[src/rtl/peb_ram_pkg.sv]
// Shared definitions for the banked weight SRAM: address field extraction and macro constants.
// Combinational helpers only; no state.
package peb_ram_pkg;

    localparam int STARVE_MAX_DEF = 3;
    localparam int WEB_W          = 16;

    // Word-interleaved: low bits pick the bank, the rest pick the row inside it.
    function automatic int unsigned bank_idx(input logic [31:0] addr, input int unsigned bank_bit);
        return addr & ((32'd1 << bank_bit) - 32'd1);
    endfunction

    function automatic int unsigned row_idx(input logic [31:0] addr, input int unsigned bank_bit);
        return addr >> bank_bit;
    endfunction

endpackage

[src/rtl/sp_sram_bank.sv]
// One single-port SYLA55 weight macro (behavioural), optional half-cycle input skew for sim timing.
// Read data registered: DO valid the cycle after a read with csb=0; DO holds between reads.
module sp_sram_bank
    import peb_ram_pkg::*;
#(
    parameter int ROW_BIT    = 6,
    parameter int SRAM_WIDTH = 28,
    parameter bit DELAY_SRAM = 1'b0
) (
    input  logic                  clk,
    input  logic                  csb,
    input  logic [WEB_W-1:0]      web,
    input  logic [ROW_BIT-1:0]    addr,
    input  logic [SRAM_WIDTH-1:0] di,
    output logic [SRAM_WIDTH-1:0] dout
);

    logic                  m_csb;
    logic [WEB_W-1:0]      m_web;
    logic [ROW_BIT-1:0]    m_addr;
    logic [SRAM_WIDTH-1:0] m_di;

    generate
        if (DELAY_SRAM) begin : g_skew
            // Capture on the falling edge so the macro sees inputs half a period late.
            logic                  csb_q;
            logic [WEB_W-1:0]      web_q;
            logic [ROW_BIT-1:0]    addr_q;
            logic [SRAM_WIDTH-1:0] di_q;
            always_ff @(negedge clk) begin
                csb_q  <= csb;
                web_q  <= web;
                addr_q <= addr;
                di_q   <= di;
            end
            assign m_csb  = csb_q;
            assign m_web  = web_q;
            assign m_addr = addr_q;
            assign m_di   = di_q;
        end else begin : g_direct
            assign m_csb  = csb;
            assign m_web  = web;
            assign m_addr = addr;
            assign m_di   = di;
        end
    endgenerate

    logic [SRAM_WIDTH-1:0] mem [2**ROW_BIT];
    logic [SRAM_WIDTH-1:0] dout_d, dout_q;

    always_comb begin
        dout_d = dout_q;
        if (!m_csb && (m_web != '0)) begin
            dout_d = mem[m_addr];
        end
    end

    always_ff @(posedge clk) begin
        dout_q <= dout_d;
        if (!m_csb && (m_web == '0)) begin
            mem[m_addr] <= m_di;
        end
    end

    assign dout = dout_q;

endmodule

[src/rtl/ram_wei_banked_wrap.sv]
// Banked weight SRAM: write and read to different banks proceed together; same-bank conflicts favour write.
// Read latency 1, rd_data held between reads; a starved read is forced through after STARVE_MAX write wins.
module ram_wei_banked_wrap
    import peb_ram_pkg::*;
#(
    parameter int NUM_BANK   = 2,
    parameter int BANK_BIT   = 1,
    parameter int ROW_BIT    = 6,
    parameter int ADDR_BIT   = 7,
    parameter int SRAM_WIDTH = 28,
    parameter int STARVE_MAX = STARVE_MAX_DEF,
    parameter bit DELAY_SRAM = 1'b0
) (
    input  logic                  clk,
    input  logic                  rst,
    input  logic                  wr_valid,
    output logic                  wr_ready,
    input  logic [ADDR_BIT-1:0]   wr_addr,
    input  logic [SRAM_WIDTH-1:0] wr_data,
    input  logic                  rd_valid,
    output logic                  rd_ready,
    input  logic [ADDR_BIT-1:0]   rd_addr,
    output logic                  rd_dvalid,
    output logic [SRAM_WIDTH-1:0] rd_data
);

    localparam int CNT_W = $clog2(STARVE_MAX + 1);

    logic [BANK_BIT-1:0]   wr_bank, rd_bank;
    logic [ROW_BIT-1:0]    wr_row, rd_row;
    logic                  conflict, read_wins;
    logic                  wr_acc, rd_acc;

    logic [CNT_W-1:0]      starve_cnt_d, starve_cnt_q;
    logic                  rd_pend_d, rd_pend_q;
    logic [BANK_BIT-1:0]   rd_bank_d, rd_bank_q;
    logic [SRAM_WIDTH-1:0] rd_hold_d, rd_hold_q;

    logic [NUM_BANK-1:0]   bank_wr_sel, bank_rd_sel, bank_csb;
    logic [WEB_W-1:0]      bank_web  [NUM_BANK];
    logic [ROW_BIT-1:0]    bank_addr [NUM_BANK];
    logic [SRAM_WIDTH-1:0] bank_do   [NUM_BANK];

    always_comb begin
        wr_bank   = BANK_BIT'(bank_idx(32'(wr_addr), BANK_BIT));
        rd_bank   = BANK_BIT'(bank_idx(32'(rd_addr), BANK_BIT));
        wr_row    = ROW_BIT'(row_idx(32'(wr_addr), BANK_BIT));
        rd_row    = ROW_BIT'(row_idx(32'(rd_addr), BANK_BIT));
        conflict  = wr_valid && rd_valid && (wr_bank == rd_bank);
        read_wins = conflict && (starve_cnt_q == CNT_W'(STARVE_MAX));
        wr_ready  = !rst && !read_wins;
        rd_ready  = !rst && !(conflict && !read_wins);
        wr_acc    = wr_valid && wr_ready;
        rd_acc    = rd_valid && rd_ready;

        // Only a lost read keeps the count alive; anything else restarts it.
        starve_cnt_d = '0;
        if (conflict && !read_wins) begin
            starve_cnt_d = (starve_cnt_q == CNT_W'(STARVE_MAX)) ? starve_cnt_q
                                                                : starve_cnt_q + CNT_W'(1);
        end
    end

    always_comb begin
        bank_wr_sel = '0;
        bank_rd_sel = '0;
        bank_csb    = '1;
        bank_web    = '{default: '1};
        bank_addr   = '{default: '0};
        for (int b = 0; b < NUM_BANK; b++) begin
            bank_wr_sel[b] = wr_acc && (wr_bank == BANK_BIT'(b));
            bank_rd_sel[b] = rd_acc && (rd_bank == BANK_BIT'(b));
            bank_csb[b]    = !(bank_wr_sel[b] || bank_rd_sel[b]);
            bank_web[b]    = bank_wr_sel[b] ? '0 : '1;
            bank_addr[b]   = bank_wr_sel[b] ? wr_row : rd_row;
        end
    end

    always_comb begin
        rd_pend_d = rd_acc;
        rd_bank_d = rd_acc ? rd_bank : rd_bank_q;
        rd_dvalid = rd_pend_q && !rst;
        // Reset masks the output immediately, not just from the next cycle.
        rd_data   = rd_hold_q;
        if (rst) begin
            rd_data = '0;
        end else if (rd_pend_q) begin
            rd_data = bank_do[rd_bank_q];
        end
        rd_hold_d = rd_data;
    end

    always_ff @(posedge clk) begin
        if (rst) begin
            starve_cnt_q <= '0;
            rd_pend_q    <= 1'b0;
            rd_bank_q    <= '0;
            rd_hold_q    <= '0;
        end else begin
            starve_cnt_q <= starve_cnt_d;
            rd_pend_q    <= rd_pend_d;
            rd_bank_q    <= rd_bank_d;
            rd_hold_q    <= rd_hold_d;
        end
    end

    generate
        for (genvar b = 0; b < NUM_BANK; b++) begin : g_bank
            sp_sram_bank #(
                .ROW_BIT    (ROW_BIT),
                .SRAM_WIDTH (SRAM_WIDTH),
                .DELAY_SRAM (DELAY_SRAM)
            ) u_bank (
                .clk  (clk),
                .csb  (bank_csb[b]),
                .web  (bank_web[b]),
                .addr (bank_addr[b]),
                .di   (wr_data),
                .dout (bank_do[b])
            );
        end
    endgenerate

endmodule

[config.mk]
export PLATFORM = asap7
export DESIGN_NAME = ram_wei_banked_wrap
export DESIGN_NICKNAME = d
export VERILOG_FILES = /design/src/rtl/peb_ram_pkg.sv /design/src/rtl/sp_sram_bank.sv /design/src/rtl/ram_wei_banked_wrap.sv
export SDC_FILE = /design/constraint.sdc
export NUM_CORES = 2
export LEC_CHECK = 0
export BUFFER_PORTS_ARGS = -buffer_cell BUFx2_ASAP7_75t_R
export CORE_MARGIN = 1
export CORE_UTILIZATION = 45
export CORNER = WC
export CTS_CLUSTER_DIAMETER = 40
export DETAILED_ROUTE_END_ITERATION = 6
export HOLD_SLACK_MARGIN = 15.0
export PLACE_DENSITY = 0.7
export SYNTH_ARGS = -nofsm -noshare
export SYNTH_HDL_FRONTEND = slang
export SYNTH_SLANG_ARGS = --single-unit
[constraint.sdc]
# times in ps, capacitances in fF
create_clock -name clk -period 1770 [get_ports clk]
set_input_delay 442.5 -clock clk [delete_from_list [all_inputs] [get_ports clk]]
set_output_delay 442.5 -clock clk [all_outputs]
set_load 3 [all_outputs]
==> metrics.md <==
| Metric | Value |
|---|---|
| Status | `finished with violations` |
| Failing checks | `slew limit` |
| Fin Clk Skew | `20.7 ps` |
| VDD IR max | `1290 µV` |
| Cell Int Power | `0.00352 W` |
| Warnings from Yosys | `1` |
| Total negative slack for setup checks | `0 ps` |
| Io pins | `77` |
| Clock share of power | `36.4%` |
| DRT Pass-1 Iters | `5` |
| Setup bufs post-CTS | `0` |
| PostCTS Resize Cnt | `0` |
| Gr usage total | `12.9%` |
| Routed Antenna Nets | `0` |
| Slew headroom | `-4.93%` |
| Fin crit share | `75.2%` |
| Synth Register Bits | `3672` |
| Most common flop cell mapped by yosys | `DFFHQNx1` |
| Sw Share | `24.4%` |
| Num CTS Buffers | `197` |
| Clk slew on worst S/H paths | `27 ps` |
| CTS tree | `done` |
| GPL Wtd Cong | `0.596` |
| Post-route minimum period | `1330 ps` |
| Peak Freq | `752 MHz` |
| Worst-Skew Late Latency | `189 ps` |
| Syn_area_per_cell | `0.137 µm²` |
| Worst Max-Slew Pin Slew | `336 ps` |
| Final hold viol count | `0` |
| CP Launch Type | `input pin` |
| H-tree depth | `4` |
| R2r setup slk | `662 ps` |
| Initial core utilization | `45.2%` |
| Layout Nets | `17100` |
| CP Class | `in2reg` |
| Clock buffer depth | `4` |
| Finished Cell Area | `2540 µm²` |
| Seq/Total Area, Yosys | `42.2%` |
| Post-synth ARST share | `0%` |
| CORE AREA | `5610 µm²` |
| Yosys top cell area share | `42.2%` |
| Clock Sinks | `3672` |
| Port bufs | `76` |
| First DRT Iteration DRCs | `4761` |
| Type of the most critical hold path | `reg2reg` |
| Largest net degree at the start of global routing | `94` |
| Share of layout cells above drive strength 1 | `11.5%` |
| Synth cell types | `39` |
| P_leak | `30200 nW` |
| Total grt overflow | `0` |
| Syn Std Cell Area | `2540 µm²` |
| Switching power | `0.00115 W` |
| Area grow syn2layout | `0.125%` |
| Hold Buf Count CTS | `0` |
| Combinational cell fraction of total power | `13.8%` |
| Die area | `5950 µm²` |
| Clock root buffer | `BUFx16f` |
| Synth area leaders | `DFFHQNx1 42%, NOR2x1 12%, AO21x1 11%` |
| Power Density | `1850 nW/µm²` |
| Final setup fails | `0` |
| RSZ-0062 raised after global routing | `no` |
| Standard-cell rows | `277` |
| Seq pwr share | `49.8%` |
| Setup crit end kind | `flop` |
| # fillers | `25400` |
| Max-Cap Viols | `0` |
| Syn Inst Count | `18500` |
| Routed len/inst | `3.70 µm` |
| Vias/cell | `9.60` |
| Via count | `175000` |
| Post-route DRC | `0` |
| Cell taking the most area after synthesis | `DFFHQNx1` |
| Detailed Place HPWL | `40100 µm` |
| Antenna diodes | `0` |
| First-pass GRT wire length | `95500 µm` |
| Vert. Die Dim | `77.1 µm` |
| Vias in the first global route | `147000` |
| Critical Path AT | `1498 ps` |
| Max FO, Critical Path | `93` |
| Final wirelength | `67200 µm` |
| Final Max Slew Viols | `38` |
| Synth Net Count | `18600` |
| Die Wd | `77.1 µm` |
| Worst Path Required | `1938 ps` |
| Area after DPL | `2430 µm²` |
synth_stat cells, types with 6 or more instances:
cell and number:
AND2x2 79, AND2x4 9, AND3x1 867, AND4x1 60
AO21x1 3329, AO21x2 6, AO221x1 212, AO222x2 56
AO32x1 768, AOI211x1 584, AOI21x1 539, AOI22x1 224
BUFx12f 18, BUFx2 1600, BUFx3 341, BUFx4f 39
BUFx5 28, BUFx6f 206, DFFHQNx1 3672, INVx1 239
NAND2x1 378, NAND2x2 12, NOR2x1 3371, OA21x2 569
OA31x2 280, OAI21x1 504, OR2x2 29, OR3x1 255
OR4x1 234
layout by cell type (no fill, tap or decap), types with 4 or more instances in the layout:
master	count
BUFx2	241
BUFx5	188
OA21x2	569
INVx1	238
CKINVDCx12	4
INVx6	4
AND4x1	60
BUFx24	192
BUFx6f	57
BUFx16f	21
NOR2x2	5
BUFx4f	50
INVx3	25
AOI211x1	584
OAI21x1	504
OR2x2	29
AND2x2	79
AND2x4	9
AO222x2	56
AO221x1	212
OA31x2	280
AOI22x1	224
AO32x1	768
NOR2x1	3371
INVx5	4
BUFx3	104
NAND2x1	378
AND3x1	867
AO21x1	3320
NAND2x2	12
AO21x2	15
AOI21x1	539
BUFx10	24
OR4x1	234
DFFHQNx1	3671
OR3x1	255
layer usage:
layer	up-vias	track usage (%)	wire, µm
M7	-	0	0
M6	0	0.0535	50
M5	20	1.80	1390
M4	839	4.25	10000
M3	13000	25.8	31800
M2	98400	31.1	24000
M1	62300	-	-
worst paths after layout:
path                                                       startpoint                               endpoint  depth (start not counted)
worst min-delay path            g_bank[1].u_bank.mem[6][16]$_DFFE_PP_  g_bank[1].u_bank.mem[6][16]$_DFFE_PP_                          2
worst max-delay path                                       rd_addr[0]    g_bank[0].u_bank.dout[10]$_DFFE_PP_                         12
worst min register to register  g_bank[1].u_bank.mem[6][16]$_DFFE_PP_  g_bank[1].u_bank.mem[6][16]$_DFFE_PP_                          2
worst max register to register           starve_cnt_q[0]$_SDFFE_PP0N_    g_bank[0].u_bank.dout[10]$_DFFE_PP_                         11
final cells by class:
type / count / area [µm²] / share of cell area, %
clock buffer: 316 / 103 / 4.03
clock inverter: 41 / 5.26 / 0.207
inverter: 240 / 10.5 / 0.414
multi-input combinational: 12400 / 1270 / 49.9
sequential: 3672 / 1070 / 42.1
tap: 972 / 28.3 / 1.11
timing repair buffer: 562 / 55.9 / 2.20
power by group through the flow:
| stage | clock network (W) | registers [W] | logic [W] |
|---|---|---|---|
| after floorplan | 0 | 0.00238 | 0.000564 |
| after global placement | 0 | 0.00240 | 0.000634 |
| after detailed placement | 0 | 0.00240 | 0.000638 |
| after CTS | 0.00171 | 0.00234 | 0.000641 |
| after global routing | 0.00176 | 0.00235 | 0.000673 |
| final | 0.00171 | 0.00234 | 0.000648 |
registers in the layout, indices dropped and copies added, names as in the netlist:
name and cells:
rd_bank_q 1, rd_hold_q 28, rd_pend_q 1, starve_cnt_q 2, g_bank.u_bank.mem 3584, g_bank.u_bank.dout 56
through the flow:
step	hold slack (ps)	util, %	worst slack (ps)	instances	power [W]
after global routing	98.7	45.3	469	18200	0.00479
after floorplan	94.1	-	662	18500	0.00295
after detailed placement	95.8	43.4	328	17800	0.00304
after global placement	95.9	43.3	340	17800	0.00304
final	96.5	45.3	440	18200	0.00470
after CTS	96.8	45.3	523	18200	0.00469
cell families after synthesis:
group,Yosys count,synth area share (%)
AO/OA/AOI/OAI,7075,31.4
AND/OR/NAND/NOR,5303,18.5
flip-flops,3672,42.2
buffers and inverters,2472,7.86
XOR/XNOR,3,0.0201
worst max-delay path, stage by stage:
cell and delay (ps):
BUFx2 40, XNOR2x1 47, AND4x2 125, BUFx6f 80, OR2x2 118, BUFx5 114, BUFx2 143, AND3x1 63
AOI211x1 18, OR4x1 64, AO222x2 84, OA31x2 45
Note: power is estimated with default switching activity, not from simulation.
